==> src/rtl/enigma_uart_tx.sv <==
// Serialises Enigma letter codes (0..25) as upper-case ASCII over UART 8N1.
// Letters are buffered in a small FIFO; frames are sent back-to-back with no idle gap.
module enigma_uart_tx #(
    parameter int CLKS_PER_BIT = 16,
    parameter int FIFO_DEPTH   = 4
) (
    input  logic                          clk,
    input  logic                          rst,
    input  logic [4:0]                    letter_in,
    input  logic                          letter_valid,
    output logic                          letter_ready,
    output logic                          tx,
    output logic                          busy,
    output logic [$clog2(FIFO_DEPTH):0]   fifo_level
);

    localparam int PTR_W = $clog2(FIFO_DEPTH);
    localparam int LVL_W = PTR_W + 1;
    localparam int CNT_W = $clog2(CLKS_PER_BIT);
    localparam logic [CNT_W-1:0] CNT_LAST = CNT_W'(CLKS_PER_BIT - 1);

    typedef enum logic [1:0] {IDLE, START, DATA, STOP} state_t;

    state_t             state_q, state_d;
    logic [CNT_W-1:0]   cnt_q, cnt_d;
    logic [2:0]         bit_q, bit_d;
    logic [7:0]         sh_q, sh_d;
    logic               tx_q, tx_d;
    logic [PTR_W-1:0]   wr_ptr_q, wr_ptr_d;
    logic [PTR_W-1:0]   rd_ptr_q, rd_ptr_d;
    logic [LVL_W-1:0]   level_q, level_d;
    logic [4:0]         mem_q [FIFO_DEPTH];

    logic full, empty, push, pop, bit_end;

    function automatic logic [7:0] encode(input logic [4:0] code);
        if (code < 5'd26) begin
            return 8'h41 + {3'b000, code};
        end
        return 8'h3F;
    endfunction

    always_ff @(posedge clk or posedge rst) begin
        if (rst) begin
            state_q  <= IDLE;
            cnt_q    <= '0;
            bit_q    <= '0;
            sh_q     <= '0;
            tx_q     <= 1'b1;
            wr_ptr_q <= '0;
            rd_ptr_q <= '0;
            level_q  <= '0;
        end else begin
            state_q  <= state_d;
            cnt_q    <= cnt_d;
            bit_q    <= bit_d;
            sh_q     <= sh_d;
            tx_q     <= tx_d;
            wr_ptr_q <= wr_ptr_d;
            rd_ptr_q <= rd_ptr_d;
            level_q  <= level_d;
        end
    end

    // Letter storage holds data only, so it needs no reset.
    always_ff @(posedge clk) begin
        if (push) begin
            mem_q[wr_ptr_q] <= letter_in;
        end
    end

    always_comb begin
        state_d = state_q;
        cnt_d   = cnt_q;
        bit_d   = bit_q;
        sh_d    = sh_q;
        tx_d    = tx_q;
        pop     = 1'b0;
        bit_end = (cnt_q == '0);
        case (state_q)
            IDLE: begin
                if (!empty) begin
                    pop     = 1'b1;
                    sh_d    = encode(mem_q[rd_ptr_q]);
                    tx_d    = 1'b0;
                    cnt_d   = CNT_LAST;
                    state_d = START;
                end
            end
            START: begin
                if (bit_end) begin
                    state_d = DATA;
                    bit_d   = '0;
                    tx_d    = sh_q[0];
                    cnt_d   = CNT_LAST;
                end else begin
                    cnt_d = cnt_q - CNT_W'(1);
                end
            end
            DATA: begin
                if (bit_end) begin
                    cnt_d = CNT_LAST;
                    if (bit_q == 3'd7) begin
                        state_d = STOP;
                        tx_d    = 1'b1;
                    end else begin
                        bit_d = bit_q + 3'd1;
                        sh_d  = sh_q >> 1;
                        tx_d  = sh_q[1];
                    end
                end else begin
                    cnt_d = cnt_q - CNT_W'(1);
                end
            end
            STOP: begin
                // Chain straight into the next start bit when more letters wait.
                if (bit_end) begin
                    if (!empty) begin
                        pop     = 1'b1;
                        sh_d    = encode(mem_q[rd_ptr_q]);
                        tx_d    = 1'b0;
                        cnt_d   = CNT_LAST;
                        state_d = START;
                    end else begin
                        state_d = IDLE;
                    end
                end else begin
                    cnt_d = cnt_q - CNT_W'(1);
                end
            end
            default: state_d = IDLE;
        endcase

        push     = letter_valid & ~full;
        wr_ptr_d = push ? wr_ptr_q + PTR_W'(1) : wr_ptr_q;
        rd_ptr_d = pop  ? rd_ptr_q + PTR_W'(1) : rd_ptr_q;
        case ({push, pop})
            2'b10:   level_d = level_q + LVL_W'(1);
            2'b01:   level_d = level_q - LVL_W'(1);
            default: level_d = level_q;
        endcase
    end

    always_comb begin
        full         = (level_q == LVL_W'(FIFO_DEPTH));
        empty        = (level_q == '0);
        letter_ready = ~full;
        busy         = (state_q != IDLE) || !empty;
        fifo_level   = level_q;
        tx           = tx_q;
    end

endmodule
==> config.mk <==
export PLATFORM = asap7
export DESIGN_NAME = enigma_uart_tx
export DESIGN_NICKNAME = d
export VERILOG_FILES = /design/src/rtl/enigma_uart_tx.sv
export SDC_FILE = /design/constraint.sdc
export NUM_CORES = 1
export LEC_CHECK = 0
export BUFFER_PORTS_ARGS = -buffer_cell BUFx4_ASAP7_75t_R
export CAP_MARGIN = 30
export CELL_PAD_IN_SITES_DETAIL_PLACEMENT = 2
export CELL_PAD_IN_SITES_GLOBAL_PLACEMENT = 2
export CORE_MARGIN = 1
export CORE_UTILIZATION = 41
export CORNER = TC
export CTS_CLUSTER_SIZE = 16
export DETAILED_ROUTE_END_ITERATION = 8
export PLACE_DENSITY_LB_ADDON = 0.1
export SLEW_MARGIN = 20
export SYNTH_ARGS = -nofsm -noshare
export SYNTH_HDL_FRONTEND = slang
export SYNTH_SLANG_ARGS = --single-unit
export TNS_END_PERCENT = 100
==> constraint.sdc <==
# times in ps, capacitances in fF
create_clock -name clk -period 350 [get_ports clk]
set_clock_uncertainty 5 [all_clocks]
set_input_delay 17.5 -clock clk [delete_from_list [all_inputs] [get_ports clk]]
set_output_delay 17.5 -clock clk [all_outputs]
set_load 2 [all_outputs]
==> results of run 1 <==
[power breakdown]
part           switching, W  total (W)  internal, W
combinational     0.0000924   0.000203     0.000110
sequential        0.0000414   0.000251     0.000210
clock             0.0000517   0.000108    0.0000560
total              0.000186   0.000562     0.000376
[cell type report]
| cell class | count | share of cell area (%) |
|---|---|---|
| clock inverter | 1 | 0.1828 |
| inverter | 30 | 3.400 |
| tap | 66 | 4.826 |
| multi-input combinational | 166 | 42.60 |
| sequential | 44 | 37.44 |
| tie | 24 | 2.633 |
| timing repair buffer | 29 | 6.399 |
| clock buffer | 7 | 2.523 |
[synthesized netlist by cell type, drive strengths merged (4+ instances only)]
cell and instances:
AO21 36, BUF 12, OR3 7, AND2 5, OAI21 4, OA21 5, NOR2 32, OAI22 4
NAND2 17, DFFHQN 20, OA211 14, XNOR2 11, OR2 4, INV 30, AND3 10, DFFASRHQN 24
[state kept, by name, indices dropped and copies added, names as in the netlist]
signal and flops:
tx 1, sh_q 7, bit_q 3, wr_ptr_q 2, fifo_level 3, cnt_q 4, rd_ptr_q 2, state_q 2
mem_q 20
[stage by stage]
step	setup WS, ps	utilization (%)	hold slack [ps]	power (W)
2_1_floorplan	41.34	-	20.70	0.0004326
3_3_place_gp	41.60	46.64	47.87	0.0004557
3_5_place_dp	40.32	46.64	48.03	0.0004589
4_1_cts	29.45	49.04	5.681	0.0005657
5_1_grt	12.50	49.04	6.466	0.0005840
6_report	31.27	49.04	5.612	0.0005616
[final timing paths]
kind / from / end / slack, ps / depth (start not counted)
worst min-delay path: rst / rd_ptr_q[1]$_DFFE_PP0P_ / 6 / 3
min in group clk: letter_in[4] / mem_q[3][4]$_DFFE_PP_ / 12 / 4
max in group asynchronous: rst / sh_q[5]$_DFFE_PP0P_ / 250 / 4
worst max-delay path: state_q[1]$_DFFE_PP0P_ / fifo_level[1]$_DFFE_PP0P_ / 31 / 6
worst max register to register: state_q[1]$_DFFE_PP0P_ / fifo_level[1]$_DFFE_PP0P_ / 31 / 6
worst min register to register: sh_q[3]$_DFFE_PP0P_ / sh_q[3]$_DFFE_PP0P_ / 51 / 1
[worst max-delay path, stage by stage (launching register included)]
cell	delay, ps
DFFASRHQNx1	93
INVx2	33
NAND2x1	40
OAI21x1	43
OR3x1	38
OA21x2	18
XNOR2x2	28
[logic make-up (layout without fill, tap and decap cells)]
logic type / count (synthesis) / after routing / synth area share, %
DFF: 44 / 44 / 43.41
and+or+nand+nor: 80 / 80 / 20.77
buffers and inverters: 42 / 67 / 7.079
other: 1 / 24 / 0.1272
AOI/OAI and AO/OA: 74 / 74 / 23.02
xor gates and xnor gates: 12 / 12 / 5.596
[routing by layer]
layer  vias up  wire, um  track usage [%]
M7           -         0                0
M6           0         0                0
M5           0        15            1.900
M4          16        20            1.633
M3          49       328            14.15
M2        1268       267            15.13
M1         919         -                -
==> flow_summary.toml, run 1 <==
[cts]
clk_latency_ps = 59
htreeDepth = 2
cts_buffer_depth = 2
cts_root_buffer = "BUFx2"
cts_buffers = 5
cts_repair_resize_count = 0
postCtsSetupBuffers = 0
cts-hold-fix-buffers = 12
cts_sinks = 44
cts_tree = "built"
path_clk_slew_ps = 47

[timing]
post-route-min-period_ps = 318.7
slew_headroom_pct = 56.46
tns_ps = 0
drv_slew = 0
grt_setup_unrepaired = "no"
fmax_mhz = 3137
report.final.hold_viol_count = 0
setup_viol = 0
fin_crit_sh_pct = 91.07
worst_pin_slew_ps = 139.3

[setup_path]
worstSetupPathType = "flip-flop to flip-flop"
crit_arrival_ps = 355
start_kind = "flip-flop"
end_kind = "flip-flop"
worstPathRequired_ps = 386
worstPathMaxFanout = 9

[floorplanning]
fp.dieArea_um2 = 124.5
num_rows = 33
io_pins = 14
initial_core_util_pct = 42.30
die_h_um = 11.16
die_w_um = 11.16
fp.coreArea_um2 = 81.31

[route]
vias_per_cell = 6.136
drc = 0
wire_per_inst_um = 1.722
routed_wl_um = 632
ant_nets = 0
dr.first_iter.drc_count = 46
first_pass_iters = 4
vias = 2252

[synth]
synth_top_area_share_pct = 26.45
synth-warning-count = 1
yosysTopAreaCell = "DFFASRHQNx1"
synthCells = 253
synth_cell_types = 34
synth_seq_cells = 44
synthTopCellsByArea = "DFFASRHQNx1, DFFHQNx1, AO21x1, NOR2x1, XNOR2x2"
yosys_most_used_dff = "DFFASRHQNx1"
syn_area_um2 = 34.39
synth_area_per_cell_um2 = 0.1359
synthArstFlopShare_pct = 54.55
ys_seq_area_share_pct = 43.41

[final_layout]
multi_input_area_um2 = 16.99
regArea_um2 = 14.93
n_antenna_cell = 0
area_growth_syn_to_layout_pct = 15.94
drive_gt1_share_pct = 27.91
layoutNonFillerInstCount = 367
final_cell_mix = "AO21x1, NOR2x1, INVx1"
layout.nets = 308
final_area_um2 = 39.88
final_common_cell = "AO21x1"
fillerInstances = 560

[placed_design]
placed_area_um2 = 37.92
dp_hpwl_um = 459
place.gp.congestion = 0.5364
post-place-cells = 347
io_buffers = 13

[global_route]
grt_pass1_vias = 2295
grt_max_degree = 23
overflow = 0
grt_pass1_wl_um = 1084
track_usage_pct = 6.781

[pwr]
peakVddDrop_mv = 3.666
powerDensity_nw_per_um2 = 14080
p_leak_nw = 32.36

[run]
maxCapViolCount = 0

[run_status]
status = "finished, final reports clean"

[min_path]
hold_class = "primary input to asynchronous set/reset pin"
(Power assumes the default switching activity.)
==> run 2: changes to the inputs <==
- MAX_ROUTING_LAYER: not set -> M5
==> run 2 against run 1 <==
  * Cell area up 0.37%
  * Clock power about the same
  * Final cell count up 0.27%
  * Worst hold slack better by 2.2 ps
  * Clock-buffer cell count unchanged
  * Flip-flop and latch count unchanged
  * Largest cell class unchanged
==> flow_summary.toml, run 2 (synthesis results as in run 1) <==
[timing]
post-route-min-period_ps = 315.0
slew_headroom_pct = 54.56
grt_setup_unrepaired = "no"
report.final.hold_viol_count = 0
worst_pin_slew_ps = 145.4
setup_viol = 0
drv_slew = 0
fin_crit_sh_pct = 89.99
fmax_mhz = 3175
tns_ps = 0

[setup_path]
worstPathRequired_ps = 386
crit_cells = 6
worstPathMaxFanout = 7
end_kind = "flip-flop"
crit_family = "simple AND/OR/NAND/NOR gates"
cp_slowest_cell = "DFFASRHQNx1"
cp_cell_sequence = "AND4x1 -> OA211x2 -> OAI21x1 -> OR3x1 -> OA21x2 -> XNOR2x2"
rrSetupSlack_ps = 35
worstSetupPathType = "flip-flop to flip-flop"
start_kind = "flip-flop"
path_buf_inv = 0
critPathMaxStageDelay_ps = 82
worstRegToRegCells = 6
crit_arrival_ps = 351

[final_layout]
final_cell_mix = "AO21x1, NOR2x1, INVx1"
drive_gt1_share_pct = 28.15
final_common_cell = "AO21x1"
fillerInstances = 536
layoutNonFillerInstCount = 368
area_growth_syn_to_layout_pct = 16.36
post-route-util_pct = 49.22
biggestRegsByFlops = "mem_q: 20 flops, sh_q: 7 flops, cnt_q: 4 flops"
regMostFlops = "mem_q"
largest_reg_flops = 20
layout.nets = 309
n_antenna_cell = 0
final_area_um2 = 40.02

[placed_design]
placed_area_um2 = 38.07
io_buffers = 13
place.gp.congestion = 0.5588
dp_hpwl_um = 453.5
post-place-cells = 348

[route]
drc = 0
wire_per_inst_um = 1.693
vias_per_cell = 6.117
vias = 2251
m2_length_um = 268
ant_nets = 0
route.m3.wl_um = 318
routed_wl_um = 623
dr_wl_m4_um = 23
first_pass_iters = 2
dr.first_iter.drc_count = 50

[pwr]
total_power_w = 0.0005617
p_leak_nw = 32.76
peakVddDrop_mv = 2.713
powerDensity_nw_per_um2 = 14040

[floorplanning]
fp.dieArea_um2 = 124.5
num_rows = 33
fp.coreArea_um2 = 81.31
io_pins = 14
die_w_um = 11.16
die_h_um = 11.16
initial_core_util_pct = 42.30

[cts]
postCtsSetupBuffers = 0
clk_latency_ps = 57
htreeDepth = 2
path_clk_slew_ps = 44
cts_sinks = 44
cts_buffers = 5
cts_buffer_depth = 2
cts_tree = "built"
cts_root_buffer = "BUFx2"

[min_path]
hold_class = "primary input to asynchronous set/reset pin"

[global_route]
grt_pass1_vias = 2269
overflow = 0
track_usage_pct = 8.465
grt_max_degree = 23
grt_pass1_wl_um = 1051

[run_status]
status = "finished, final reports clean"

[run]
maxCapViolCount = 0
-- run 2: where the power goes --
group          internal [W]  switching [W]  leakage (nW)
clock network     0.0000560      0.0000525          1.44
registers          0.000210      0.0000410          8.97
logic              0.000110      0.0000921          22.4
-- run 2: final timing paths --
| check | from | end |
|---|---|---|
| min reg2reg | sh_q[0]$_DFFE_PP0P_ | sh_q[0]$_DFFE_PP0P_ |
| max reg2reg | cnt_q[0]$_DFF_PP0_ | fifo_level[1]$_DFFE_PP0P_ |
| max | cnt_q[0]$_DFF_PP0_ | fifo_level[1]$_DFFE_PP0P_ |
| min | rst | cnt_q[0]$_DFF_PP0_ |
| max in group asynchronous | rst | state_q[0]$_DFFE_PP0P_ |
| min in group clk | letter_in[2] | mem_q[2][2]$_DFFE_PP_ |
-- run 2: area by class of cell --
cell class | count | area, um2 | share of cell area [%]
repair buffers | 30 | 2.697 | 6.740
clock inverters | 1 | 0.07290 | 0.1821
well taps | 66 | 1.925 | 4.809
flip-flops and latches | 44 | 14.93 | 37.30
tie cells | 24 | 1.050 | 2.623
multi-input cells | 166 | 16.99 | 42.44
inverters | 30 | 1.356 | 3.388
clock buffers | 7 | 1.006 | 2.514
-- run 2: worst reg2reg max path: stages, from the launching register on --
cell and delay, ps:
DFFASRHQNx1 82, AND4x1 57, OA211x2 39, OAI21x1 29, OR3x1 40, OA21x2 19
XNOR2x2 28
-- run 2: stage by stage --
step,setup slack [ps],hold slack (ps)
2_1_floorplan,41.34,20.70
3_3_place_gp,44.64,47.92
3_5_place_dp,44.96,48.12
4_1_cts,38.23,7.981
5_1_grt,29.81,11.68
6_report,35.03,7.804
-- run 2: layer usage --
metal  global-route usage, %  share of wire (%)
M6                         -                  0
M7                         -                  0
M5                     1.798                1.9
M4                     1.731                3.7
M2                     14.40                 43
M3                     13.58                 51
-- run 2: timing repair --
action	4_1_cts	5_1_grt
resized for setup	0	0
endpoints found under the hold margin	36	0
hold buffers	12	0
